`src/rtl/pdp8i_pkg.sv`:
```
// -----------------------------------------------------------------------------
// pdp8i_pkg
// Shared types and helpers for the pulse-amplifier blocks.
//   pa_state_t : per-channel pulse amplifier state (idle / pulse / recover)
//   cnt_width  : counter width able to hold max(pw, rec)
// -----------------------------------------------------------------------------
package pdp8i_pkg;

  typedef enum logic [1:0] {
    PA_IDLE    = 2'd0,
    PA_PULSE   = 2'd1,
    PA_RECOVER = 2'd2
  } pa_state_t;

  // Width of a down-counter that must hold values up to max(pw, rec).
  function automatic int cnt_width(input int pw, input int rec);
    int top_val;
    top_val = (pw > rec) ? pw : rec;
    return (top_val < 1) ? 1 : $clog2(top_val + 1);
  endfunction

endpackage

```
`src/rtl/m602_chan.sv`:
```
// -----------------------------------------------------------------------------
// m602_chan
// One pulse-amplifier channel. A falling trigger level (or an external edge
// strobe, when use_ext is set) qualified by en starts a pulse PW cycles wide,
// followed by REC recovery cycles in which new triggers are refused and
// flagged on the sticky miss output.
// Ports:
//   clk, reset      : master clock, synchronous active-high reset
//   trig, en        : trigger level and conditioning level
//   use_ext         : 1 = take the edge from ext_edge instead of trig
//   ext_edge        : external edge strobe (already a one-cycle event)
//   pulse, pulse_n  : active-high pulse and its exact complement
//   busy            : high in PULSE or RECOVER
//   miss            : sticky, set by a refused trigger
//   pulse_end       : high in the last pulse cycle (pulse falls on next edge)
// -----------------------------------------------------------------------------
module m602_chan
  import pdp8i_pkg::*;
#(
  parameter int PW  = 4,
  parameter int REC = 2
) (
  input  logic clk,
  input  logic reset,
  input  logic trig,
  input  logic en,
  input  logic use_ext,
  input  logic ext_edge,
  output logic pulse,
  output logic pulse_n,
  output logic busy,
  output logic miss,
  output logic pulse_end
);

  localparam int CW = cnt_width(PW, REC);
  localparam logic [CW-1:0] PW_LOAD  = CW'(PW - 1);
  localparam logic [CW-1:0] REC_LOAD = CW'((REC > 0) ? REC - 1 : 0);

  pa_state_t     state, state_nx;
  logic [CW-1:0] cnt, cnt_nx;
  logic          prev;
  logic          miss_nx;
  logic          edge_seen;
  logic          fire;

  // prev always follows trig, even when the edge comes from ext_edge.
  assign edge_seen = use_ext ? ext_edge : (prev & ~trig);
  assign fire      = edge_seen & en;

  // NOTE: sequential state uses non-blocking assignments so every register
  // samples the pre-edge values, independent of statement order.
  always_ff @(posedge clk) begin
    if (reset) begin
      state <= PA_IDLE;
      cnt   <= '0;
      prev  <= 1'b0;
      miss  <= 1'b0;
    end else begin
      state <= state_nx;
      cnt   <= cnt_nx;
      prev  <= trig;
      miss  <= miss_nx;
    end
  end

  // NOTE: every output of this block is given its hold value first, so no
  // path through the case leaves one unassigned and no latch is inferred.
  always_comb begin
    state_nx = state;
    cnt_nx   = cnt;
    miss_nx  = miss;
    unique case (state)
      PA_IDLE: begin
        if (fire) begin
          state_nx = PA_PULSE;
          cnt_nx   = PW_LOAD;
        end
      end
      PA_PULSE: begin
        // A trigger during the pulse never restarts or stretches it.
        miss_nx = miss | fire;
        if (cnt != '0) begin
          cnt_nx = cnt - CW'(1);
        end else if (REC == 0) begin
          state_nx = PA_IDLE;
          cnt_nx   = '0;
        end else begin
          state_nx = PA_RECOVER;
          cnt_nx   = REC_LOAD;
        end
      end
      PA_RECOVER: begin
        if (cnt != '0) begin
          cnt_nx  = cnt - CW'(1);
          miss_nx = miss | fire;
        end else if (fire) begin
          // Last recovery cycle: a trigger here is already accepted, which
          // gives the PW+REC minimum period.
          state_nx = PA_PULSE;
          cnt_nx   = PW_LOAD;
        end else begin
          state_nx = PA_IDLE;
        end
      end
      default: begin
        state_nx = PA_IDLE;
        cnt_nx   = '0;
      end
    endcase
  end

  assign pulse     = (state == PA_PULSE);
  assign pulse_n   = ~pulse;
  assign busy      = (state != PA_IDLE);
  assign pulse_end = (state == PA_PULSE) && (cnt == '0);

endmodule

```
`src/rtl/m602.sv`:
```
// -----------------------------------------------------------------------------
// m602
// Two-channel pulse amplifier driving the clk_n inputs of the JK flip-flops.
// Each channel converts a sampled 1->0 trigger transition into a PW-cycle
// pulse followed by REC recovery cycles. With CHAIN=1 channel 1 is started by
// the trailing edge of channel 0 instead of by trig1.
// Ports:
//   clk, reset          : master clock, synchronous active-high reset
//   trig0/1, en0/1      : trigger and conditioning levels
//   pulse0/1, pulse0/1_n: active-high pulse and its complement (to clk_n)
//   busy0/1             : channel in PULSE or RECOVER
//   miss0/1             : sticky refused-trigger flags
// -----------------------------------------------------------------------------
module m602
  import pdp8i_pkg::*;
#(
  parameter int PW    = 4,
  parameter int REC   = 2,
  parameter int CHAIN = 0
) (
  input  logic clk,
  input  logic reset,
  input  logic trig0,
  input  logic trig1,
  input  logic en0,
  input  logic en1,
  output logic pulse0,
  output logic pulse1,
  output logic pulse0_n,
  output logic pulse1_n,
  output logic busy0,
  output logic busy1,
  output logic miss0,
  output logic miss1
);

  if (PW < 1 || REC < 0 || (CHAIN != 0 && CHAIN != 1)) begin : g_bad_params
    $error("m602: illegal parameters PW=%0d REC=%0d CHAIN=%0d", PW, REC, CHAIN);
  end

  localparam logic USE_CHAIN = (CHAIN == 1);

  logic end0;
  logic unused_end1;

  m602_chan #(.PW(PW), .REC(REC)) u_ch0 (
    .clk       (clk),
    .reset     (reset),
    .trig      (trig0),
    .en        (en0),
    .use_ext   (1'b0),
    .ext_edge  (1'b0),
    .pulse     (pulse0),
    .pulse_n   (pulse0_n),
    .busy      (busy0),
    .miss      (miss0),
    .pulse_end (end0)
  );

  // end0 is combinational, so channel 1 rises on the edge channel 0 falls.
  m602_chan #(.PW(PW), .REC(REC)) u_ch1 (
    .clk       (clk),
    .reset     (reset),
    .trig      (trig1),
    .en        (en1),
    .use_ext   (USE_CHAIN),
    .ext_edge  (end0),
    .pulse     (pulse1),
    .pulse_n   (pulse1_n),
    .busy      (busy1),
    .miss      (miss1),
    .pulse_end (unused_end1)
  );

endmodule

```
`config.mk`:
```
export PLATFORM = ihp-sg13g2
export DESIGN_NAME = m602
export DESIGN_NICKNAME = d
export VERILOG_FILES = /design/src/rtl/pdp8i_pkg.sv /design/src/rtl/m602_chan.sv /design/src/rtl/m602.sv
export SDC_FILE = /design/constraint.sdc
export NUM_CORES = 1
export LEC_CHECK = 0
export ABC_AREA = 1
export BUFFER_PORTS_ARGS = -buffer_cell sg13g2_buf_4
export CAP_MARGIN = 10
export CORE_AREA = 35 35 98 101
export CTS_CLUSTER_DIAMETER = 150
export CTS_CLUSTER_SIZE = 7
export DETAILED_ROUTE_END_ITERATION = 12
export DIE_AREA = 0 0 133 136
export MAX_ROUTING_LAYER = Metal4
export PLACE_DENSITY = 0.66
export SYNTH_ARGS = -nofsm -noshare
export SYNTH_HDL_FRONTEND = slang
export SYNTH_HIERARCHICAL = 1
export SYNTH_SLANG_ARGS = --single-unit
```
`constraint.sdc`:
```
create_clock -name clk -period 1.4 [get_ports clk]
set_input_delay 0.14 -clock clk [delete_from_list [all_inputs] [get_ports clk]]
set_output_delay 0.14 -clock clk [all_outputs]
set_load 0.005 [all_outputs]
```
# ---- After elaboration in Yosys (flattened, before gate mapping)
# Cells that the tools add are included.
dict set report totals {
  ff_bits 14
  latchBits 0
  ramBits 0
  mem_bits_ro 0
  input_bits 6
  output_inout_bits 8
  elab_cells 66
  memories 0
}
dict set report op_classes {
  add_sub_neg 2
  n_mul 0
  n_div 0
  n_lt_le_gt_ge 0
  eq_ne 12
  shift 0
  muxes 22
  bitwise 10
  n_reduce_logical 12
}
# operator count
set op_table {}
lappend op_table {{$mux 3} 6}
lappend op_table {{$pmux 3 s3} 2}
lappend op_table {{$mux 2} 6}
lappend op_table {{$pmux 2 s3} 2}
lappend op_table {{$ne 2x1->1 const B} 4}
lappend op_table {{$ne 2x2->1 const B} 4}
lappend op_table {{$reduce_bool 2->1} 4}
lappend op_table {{$reduce_and 3->1} 2}
lappend op_table {{$reduce_bool 3->1} 2}
lappend op_table {{$sub 3x1->3 const B} 2}
lappend op_table {{$and 1x1->1} 4}
lappend op_table {{$eq 2x1->1 const B} 2}
lappend op_table {{$eq 2x2->1 const B} 2}
lappend op_table {{$logic_not 2->1} 2}
lappend op_table {{$mux 1} 4}
lappend op_table {{$not 1->1} 4}
lappend op_table {{$pmux 1 s2} 2}
lappend op_table {{$reduce_and 2->1} 2}
lappend op_table {{$or 1x1->1} 2}

# ---- Longest topological paths before layout
# Gate-level depths: netlist of run 1.
dict set report logic_depth {
  ltp_word 6
  ltp_mapped 11
  depth_no_buf 11
}

# ---- Modules after synthesis
# Netlist of run 1, hierarchy kept.
# module instances cells_per_inst area_per_inst_um2 seq_area_each_um2
set by_module_without_submodules {}
lappend by_module_without_submodules {m602_chan 2 58 769.3 342.9}
lappend by_module_without_submodules {m602 1 1 7.3 0.0}

# ---- Worst setup path after synthesis of run 1
# Ideal clock, no wire load.
dict set report synth_timing {
  path_type {reg-to-reg}
  from {reg u_ch0.state[0]}
  to {reg u_ch0.cnt[0]}
  setup_time_ns 0.120
  arrival_time_ns 0.588
  t_required_ns 1.280
  slack_ns 0.693
  stages_incl_launch_ff 9
  n_path_buf 0
  synth_period_minus_slack_ns 0.707
  cell_sequence {dfrbpq_1 -> inv_4 -> nand2_2 -> nand2b_2 -> nand2_2 -> nand2_2 -> nand2_2 -> nor2b_2 -> nor2b_1}
}
dict set report synth_via {
  elab_chain_cells 2
  elab_cells_between_ends 4
  classes_between {eq/ne (2); mux (1); reduce/logical (1)}
}
# element line_no
set synth_lines {}
lappend synth_lines {{from (decl)} m602_chan.sv:40} ;# pa_state_t state, state_nx;
lappend synth_lines {{from (signal assigned)} m602_chan.sv:60} ;# state <= state_nx;
lappend synth_lines {{$eq 2x2->1, or another cell as far along} m602_chan.sv:73} ;# unique case (state)
lappend synth_lines {{$pmux 3 s3 (*)} m602_chan.sv:73}
lappend synth_lines {{to (signal assigned)} m602_chan.sv:61} ;# cnt <= cnt_nx;
lappend synth_lines {{to (decl)} m602_chan.sv:41} ;# logic [CW-1:0] cnt, cnt_nx;
# Mark *: on every way between the ends. The rest lies on a longest branch, timed or not.
# A chain may end at the register's enable or synchronous reset.

# ---- Worst setup path after layout of run 1
dict set report layout_timing {
  from {reg u_ch0.state[0]}
  to {out pulse0}
}
dict set report layout_via {
  elab_chain_cells 1
}
# element line_no
set layout_lines {}
lappend layout_lines {{$eq 2x1->1} m602_chan.sv:113} ;# assign pulse = (state == PA_PULSE);
lappend layout_lines {{to (decl)} m602.sv:27} ;# output logic pulse0,
# Every way passes these cells.

==> summary.txt, run 1 <==
Total track usage -> 2.87%
Switching Power -> 0.000162 W
DR pass1 iterations -> 4
WL/cell -> 16.8 um
Initial Util -> 40.6%
Drt initial violations -> 17
Proportion of layout cells with a drive suffix above 1 -> 26.7%
Multi-input gate area -> 671 um2
Critical-path cell list -> nand2_1 -> inv_1 -> buf_4
DRC viols -> 0
Period utilization -> 66.1%
Critical Path RT -> 1.26 ns
CTS Root Cell -> buf_2
Max-fanout violation count -> 0
Tightest Hold Check Type -> input pin to flip-flop
Post-cts sizing count -> 0
Setup bufs post-CTS -> 0
Internal -> 0.000659 W
Die ar. -> 0.0181 mm2
Antenna Nets Post-Route -> 0
Max-Cap Viols -> 0
Syn-to-layout area delta -> 21.9%
Initial antenna violation count -> 0
Netlist cell types -> 20
Cell Pwr Density -> 436 mW/mm2
Critical path capture point type -> output port
Antenna Cells -> 0
Synth top area cells -> dfrbpq_1 (44%), inv_1 (8.5%), nand2_2 (8.5%), nand2_1 (7.5%), a21oi_1 (7.0%)
Num CTS Buffers -> 3
Clock sink count -> 14
Worst r2r dst -> u_ch0/cnt[0]$_SDFF_PP0_
Synth warn -> 5
Core area -> 0.00380 mm2
Sequential Power Share -> 69.7%
CP bufs+invs -> 2
RSZ-0062 raised after global routing -> no
Worst setup path startpoint -> u_ch0/state[0]$_SDFFE_PP0P_
Final hold violations -> 0
Crit path kind -> flip-flop to output port
DIE HEIGHT -> 136 um
Total Power -> 0.000822 W
VDD IR max -> 4590 uV
Die W -> 133 um
Slowest Stage Delay on Critical Path -> 0.25 ns
Critical-path maximum fanout -> 5
Worst setup SP type -> flip-flop
Worst Skew -> 0.00287 ns
Synthesis-stage register bit count -> 14
R2R Setup Slk -> 0.58 ns
Least-Margin Pin Slew -> 0.192 ns
Synthesized instance count -> 117
Max Slew Vio Count -> 0
Placer congestion estimate -> 0.594
Most frequent cells in the layout -> inv_1 (24), nand2_1 (16), dfrbpq_1 (14), tiehi (14), buf_4 (13)
CTS tree -> done
Fill cells -> 237
Reg2reg path depth -> 8
Clk slew on worst S/H paths -> 0.08 ns
Worst skew pair latency -> 0.17 ns
Slew headroom -> 92.3%
Crit path max-delay family -> flip-flops
Post-DP HPWL -> 2.16 mm
H-Tree Depth -> 1
Placed Area -> 0.00186 mm2
Cell area after layout -> 0.00189 mm2
Min-Delay Path Depth -> 3
WP data arrival -> 0.79 ns
Switch share -> 19.8%
Seq/Total Area, Yosys -> 44.4%
GRT overflow -> 0
Minimum clock period -> 0.926 ns
# Taps -> 0
Hold_buf cts -> 0
Final setup viols -> 0
Status -> finished clean
Synth area leader -> dfrbpq_1
Sequential cell area -> 686 um2
Slowest CP cell -> dfrbpq_1
Worst setup path end -> pulse0
Drt total wl -> 2.53 mm
Clk buf depth -> 2
FP Rows -> 16
WP depth -> 3
Post-Synthesis Cell Area -> 0.00155 mm2
Yosys top cell area share -> 44.4%
Vias in the first global route -> 733
Post-Route Setup TNS -> 0 ns
I/O Pins -> 14
Routed vias -> 699
Worst r2r src -> u_ch0/cnt[1]$_SDFF_PP0_
Nets@finish -> 158
First-pass GRT wire length -> 4.23 mm
Mean Syn Cell Area -> 13.2 um2
IO Port Bufs -> 13
Largest net degree at the start of global routing -> 8
Commonest non-fill, non-tap cell in the layout -> inv_1
Power share of the combinational group -> 15.7%
Cell leakage power -> 128 nW
Vias per cell -> 4.66
Clock Power Share -> 14.6%
Fmax -> 1080 MHz
[flip-flops by register name, summed over array words and instances, names as in the netlist]
name         flops
u_ch1/prev       1
u_ch0/miss       1
u_ch0/prev       1
u_ch1/miss       1
u_ch0/state      2
u_ch1/state      2
u_ch1/cnt        3
u_ch0/cnt        3
[worst register-to-register path, delay by kind of cell, from the launching register on]
family	cells	stage delay [ns]
DFF	1	0.22
and+or+nand+nor	8	0.51
[cells by family after synthesis]
| family | count (synthesis) | synth area share (%) |
|---|---|---|
| buf+inv | 28 | 10.8 |
| xor+xnor | 2 | 1.88 |
| other cells | 3 | 1.41 |
| flops | 14 | 44.4 |
| compound gates | 16 | 9.62 |
| simple gates | 54 | 31.9 |
[layer usage]
| metal | routed length [um] | share of wire [%] | GRT usage, % | vias to the layer above |
|---|---|---|---|---|
| Metal1 | - | - | - | 408 |
| Metal3 | 1150 | 45 | 3.52 | 0 |
| Metal5 | 0 | 0 | - | - |
| Metal4 | 0 | 0 | 0 | 0 |
| Metal2 | 1380 | 55 | 4.89 | 291 |
[synthesized netlist by cell type]
master / number
a21oi_1: 12
a22oi_1: 2
dfrbpq_1: 14
inv_1: 24
inv_2: 2
inv_4: 2
nand2_1: 16
nand2_2: 12
nand2b_1: 2
nand2b_2: 2
nand3_1: 4
nor2_1: 8
nor2_2: 4
nor2b_1: 2
nor2b_2: 2
nor3_1: 2
o21ai_1: 2
tiehi: 2
tielo: 1
xnor2_1: 2
[how the worst min path moves through the flow]
stage	to	from	slack, ns
after floorplan	u_ch0/state[0]$_SDFFE_PP0P_	reset	0.19
after global routing	u_ch0/prev$_SDFF_PP0_	trig0	0.09
after global placement	u_ch1/miss$_SDFFE_PP0P_	u_ch1/miss$_SDFFE_PP0P_	0.28
after CTS	u_ch0/prev$_SDFF_PP0_	trig0	0.09
after detailed placement	u_ch0/miss$_SDFFE_PP0P_	u_ch0/miss$_SDFFE_PP0P_	0.28
final	u_ch0/prev$_SDFF_PP0_	trig0	0.1
[power by group through the flow]
stage / sequential (W) / clock, W / combinational (W)
final: 0.000573 / 0.000120 / 0.000129
after global routing: 0.000572 / 0.000138 / 0.000146
after CTS: 0.000572 / 0.000128 / 0.000129
after detailed placement: 0.000585 / 0 / 0.000129
after global placement: 0.000584 / 0 / 0.000125
after floorplan: 0.000583 / 0 / 0.0000870
[final cells by class]
cell class	count	area share, %
repair buffers	14	10.4
multi-input cells	72	35.6
flip-flops and latches	14	36.4
clock buffers	3	1.44
inverters	28	8.85
tie cells	19	7.31
[through the flow]
step	hold WS, ns	setup slack [ns]	std cells	utilization, %
floorplan	0.193	0.693	133	-
global placement	0.279	0.635	147	48.9
detailed placement	0.283	0.605	147	48.9
CTS	0.0923	0.471	150	49.6
global route	0.0857	0.407	150	49.6
finish	0.0999	0.474	150	49.6
(Power assumes the default switching activity.)
==> run 2: changes to the inputs <==
- clock period: 1.4 -> 0.9 ns (I/O delays scaled with it)
==> summary.txt, run 2 (synthesis results as in run 1) <==
Status -> finished clean
Fmax -> 1230 MHz
Worst setup SP type -> flip-flop
WL Metal2 -> 1.31 mm
Cell leakage power -> 126 nW
Critical path capture point type -> output port
Syn-to-layout area delta -> 22.4%
Largest net degree at the start of global routing -> 8
Cell Pwr Density -> 672 mW/mm2
Least-Margin Pin Slew -> 0.175 ns
Critical-path maximum fanout -> 4
Crit path kind -> flip-flop to output port
CTS tree -> done
Drt total wl -> 2.53 mm
H-Tree Depth -> 1
WL/cell -> 16.8 um
Core area -> 0.00380 mm2
CP bufs+invs -> 2
Final hold violations -> 0
Num CTS Buffers -> 3
Critical Path RT -> 0.81 ns
Post-Route Setup TNS -> 0 ns
Nets@finish -> 158
Placer congestion estimate -> 0.595
Total track usage -> 2.85%
Metal3 WL -> 1.22 mm
Clock sink count -> 14
Commonest non-fill, non-tap cell in the layout -> inv_1
Critical-path cell list -> nor2_1 -> inv_1 -> buf_4
Max-Cap Viols -> 0
Slowest CP cell -> dfrbpq_1
Most frequent cells in the layout -> inv_1 (24), nand2_2 (14), nand2_1 (14), dfrbpq_1 (14), tiehi (14)
Antenna Nets Post-Route -> 0
WP data arrival -> 0.72 ns
Fill cells -> 240
VDD IR max -> 5530 uV
Antenna Cells -> 0
IO Port Bufs -> 13
Routed vias -> 704
RSZ-0062 raised after global routing -> no
GRT overflow -> 0
DIE HEIGHT -> 136 um
Biggest regs -> u_ch0/cnt (3), u_ch1/cnt (3)
Crit path max-delay family -> flip-flops
Clk slew on worst S/H paths -> 0.08 ns
Initial Util -> 40.6%
Tightest Hold Check Type -> input pin to flip-flop
Die ar. -> 0.0181 mm2
Worst skew pair latency -> 0.17 ns
CTS Root Cell -> buf_2
Drt initial violations -> 22
Placed Area -> 0.00186 mm2
Metal4 WL -> 1 um
Post-DP HPWL -> 2.19 mm
Clk buf depth -> 2
DR pass1 iterations -> 3
Final setup viols -> 0
FP Rows -> 16
Worst Skew -> 0.00392 ns
Slew headroom -> 93.0%
Minimum clock period -> 0.815 ns
Slowest Stage Delay on Critical Path -> 0.24 ns
Max Slew Vio Count -> 0
I/O Pins -> 14
Vias per cell -> 4.69
# Taps -> 0
Initial antenna violation count -> 0
Die W -> 133 um
Period utilization -> 90.6%
Setup bufs post-CTS -> 0
Vias in the first global route -> 747
Hold_buf cts -> 0
Cell area after layout -> 0.00189 mm2
Max-fanout violation count -> 0
Fin util -> 49.8%
Proportion of layout cells with a drive suffix above 1 -> 28.0%
DRC viols -> 0
First-pass GRT wire length -> 4.13 mm
run 2: timing repair:
item / CTS / global route
hold endpoints to repair: 0 / 0
endpoints found under the setup margin: 0 / 3
resized for setup: 0 / 2
run 2: tightest hold or removal path: cells and delay by family:
kind                   cells  cell delay [ns]
AND/OR/NAND/NOR            1             0.03
buffers and inverters      2             0.09
run 2: per-stage QoR:
stage / cells / setup WS, ns / hold WS, ns / total power (W)
after detailed placement: 147 / 0.107 / 0.241 / 0.00111
after global routing: 150 / 0.0133 / 0.0352 / 0.00133
after floorplan: 133 / 0.193 / 0.143 / 0.00104
after CTS: 150 / 0.0181 / 0.0441 / 0.00128
after global placement: 147 / 0.129 / 0.238 / 0.00110
final: 150 / 0.0850 / 0.0551 / 0.00127
run 2: worst paths after layout:
kind / from / endpoint / slack, ns / depth (start not counted)
worst min-delay path: trig1 / u_ch1/prev$_SDFF_PP0_ / 0.06 / 3
worst max-delay path: u_ch1/state[0]$_SDFFE_PP0P_ / busy1 / 0.09 / 3
worst max register to register: u_ch0/state[0]$_SDFFE_PP0P_ / u_ch0/cnt[0]$_SDFF_PP0_ / 0.09 / 8
worst min register to register: u_ch0/miss$_SDFFE_PP0P_ / u_ch0/miss$_SDFFE_PP0P_ / 0.30 / 2
run 2: metal layers:
| metal | part of all wire (%) | GRT usage (%) |
|---|---|---|
| Metal2 | 52 | 4.74 |
| Metal3 | 48 | 3.60 |
| Metal4 | 0.040 | 0 |
| Metal5 | 0 | - |
run 2: cell type report:
cell class	instances	area [um2]	share of cell area (%)
flip-flops and latches	14	686	36.2
multi-input cells	72	679	35.9
repair buffers	14	196	10.4
inverters	28	167	8.82
tie cells	19	138	7.29
clock buffers	3	27.2	1.44
run 2: power breakdown:
part           total, W  internal, W  switching (W)
sequential     0.000893     0.000873      0.0000199
combinational  0.000198    0.0000860       0.000112
clock          0.000181    0.0000671       0.000114
==> run 3: changes to the inputs <==
- PLACE_DENSITY: 0.66 -> not set
==> summary.txt, run 3 (synthesis results as in run 1) <==
# Taps -> 0
Max Slew Vio Count -> 0
Largest net degree at the start of global routing -> 8
Max-Cap Viols -> 0
Worst skew pair latency -> 0.17 ns
Nets@finish -> 158
I/O Pins -> 14
Die W -> 133 um
Least-Margin Pin Slew -> 0.153 ns
Fmax -> 1220 MHz
DIE HEIGHT -> 136 um
Proportion of layout cells with a drive suffix above 1 -> 28.7%
DRC viols -> 0
Final hold violations -> 0
Status -> finished clean
Critical-path cell list -> nand2_2 -> inv_1 -> buf_4
Max-fanout violation count -> 0
Critical path capture point type -> output port
Power share of the combinational group -> 15.7%
CTS tree -> done
Final setup viols -> 0
Hold_buf cts -> 0
Num CTS Buffers -> 3
Most frequent cells in the layout -> inv_1 (24), nand2_2 (14), nand2_1 (14), dfrbpq_1 (14), tiehi (14)
Reg2reg path depth -> 8
Cells after DPL -> 147
Crit path kind -> flip-flop to output port
Total track usage -> 2.89%
Vias in the first global route -> 727
Min-Delay Path Depth -> 3
Worst Skew -> 0.000333 ns
Commonest non-fill, non-tap cell in the layout -> inv_1
Switching Power -> 0.000251 W
Biggest regs -> u_ch0/cnt (3), u_ch1/cnt (3)
IO Port Bufs -> 13
Sequential Power Share -> 69.8%
Antenna Cells -> 0
Drt total wl -> 2.56 mm
Syn-to-layout area delta -> 22.7%
RSZ-0062 raised after global routing -> no
Period utilization -> 91.2%
First-pass GRT wire length -> 4.18 mm
Fill cells -> 248
Post-DP HPWL -> 2.22 mm
Fin util -> 49.9%
Clk slew on worst S/H paths -> 0.07 ns
H-Tree Depth -> 1
CTS Root Cell -> buf_2
GRT overflow -> 0
Cell leakage power -> 124 nW
Switch share -> 19.6%
Slew headroom -> 93.9%
Worst setup SP type -> flip-flop
Drt initial violations -> 15
Placer congestion estimate -> 0.596
Clock Power Share -> 14.5%
WL/cell -> 17.0 um
Initial Util -> 40.6%
WP data arrival -> 0.73 ns
Initial antenna violation count -> 0
Critical-path maximum fanout -> 5
Slowest Stage Delay on Critical Path -> 0.26 ns
Antenna Nets Post-Route -> 0
DR pass1 iterations -> 3
Post-Route Setup TNS -> 0 ns
VDD IR max -> 11,000 uV
FP Rows -> 16
Core area -> 0.00380 mm2
Clock sink count -> 14
Vias per cell -> 4.53
Slowest CP cell -> dfrbpq_1
Place WS -> 0.117 ns
Minimum clock period -> 0.821 ns
Internal -> 0.00103 W
Finished Layout Cells -> 150
Cell Pwr Density -> 674 mW/mm2
Tightest Hold Check Type -> input pin to flip-flop
Routed vias -> 679
Critical Path RT -> 0.81 ns
PnR worst setup slack -> 0.0790 ns
Clk buf depth -> 2
Die ar. -> 0.0181 mm2
-- run 3: changes by cell type in the layout (fill, tap and decap cells not counted) --
cell / delta
nor2_1: -1
nor2_2: +1
-- run 3: layer usage --
| layer | track usage [%] | routed length [um] | up-vias |
|---|---|---|---|
| Metal1 | - | - | 408 |
| Metal2 | 4.89 | 1390 | 269 |
| Metal3 | 3.58 | 1160 | 2 |
| Metal4 | 0 | 5 | 0 |
| Metal5 | - | 0 | - |
-- run 3: final timing paths --
kind | startpoint | end | slack [ns]
worst max-delay path | u_ch1/state[0]$_SDFFE_PP0P_ | pulse1 | 0.08
worst min-delay path | trig1 | u_ch1/prev$_SDFF_PP0_ | 0.05
worst min register to register | u_ch0/miss$_SDFFE_PP0P_ | u_ch0/miss$_SDFFE_PP0P_ | 0.30
worst max register to register | u_ch1/state[0]$_SDFFE_PP0P_ | u_ch1/cnt[0]$_SDFF_PP0_ | 0.10
-- run 3: critical path, delay by kind of cell, from the launching register on --
family                 cells  cell delay, ns
and+or+nand+nor            1            0.13
DFF                        1            0.26
buffers and inverters      2            0.17
-- run 3: what timing repair did --
| item | 4_1_cts | 5_1_grt |
|---|---|---|
| setup buffers | 0 | 0 |
| endpoints found under the setup margin | 0 | 3 |
| gates resized for setup | 0 | 3 |
-- run 3: layout make-up --
type | count | area (um2) | share of cell area [%]
Clock buffer | 3 | 27.2 | 1.44
Inverter | 28 | 167 | 8.80
Multi-Input combinational cell | 72 | 682 | 36.0
Sequential cell | 14 | 686 | 36.2
Tie cell | 19 | 138 | 7.27
Timing Repair Buffer | 14 | 196 | 10.3
-- run 3: stage by stage --
step / power [W] / instance area (um2) / hold WS, ns
after global placement: 0.00110 / 1860 / 0.238
final: 0.00128 / 1900 / 0.0539
after CTS: 0.00129 / 1890 / 0.0469
after detailed placement: 0.00111 / 1860 / 0.243
after floorplan: 0.00104 / 1660 / 0.143
after global routing: 0.00134 / 1900 / 0.0413
-- run 3: power groups by stage --
| stage | Clock [W] | Sequential (W) | Combinational, W |
|---|---|---|---|
| 2_1_floorplan | 0 | 0.000906 | 0.000135 |
| 3_3_place_gp | 0 | 0.000909 | 0.000193 |
| 3_5_place_dp | 0 | 0.000910 | 0.000200 |
| 4_1_cts | 0.000198 | 0.000890 | 0.000200 |
| 5_1_grt | 0.000218 | 0.000890 | 0.000228 |
| 6_report | 0.000186 | 0.000892 | 0.000200 |
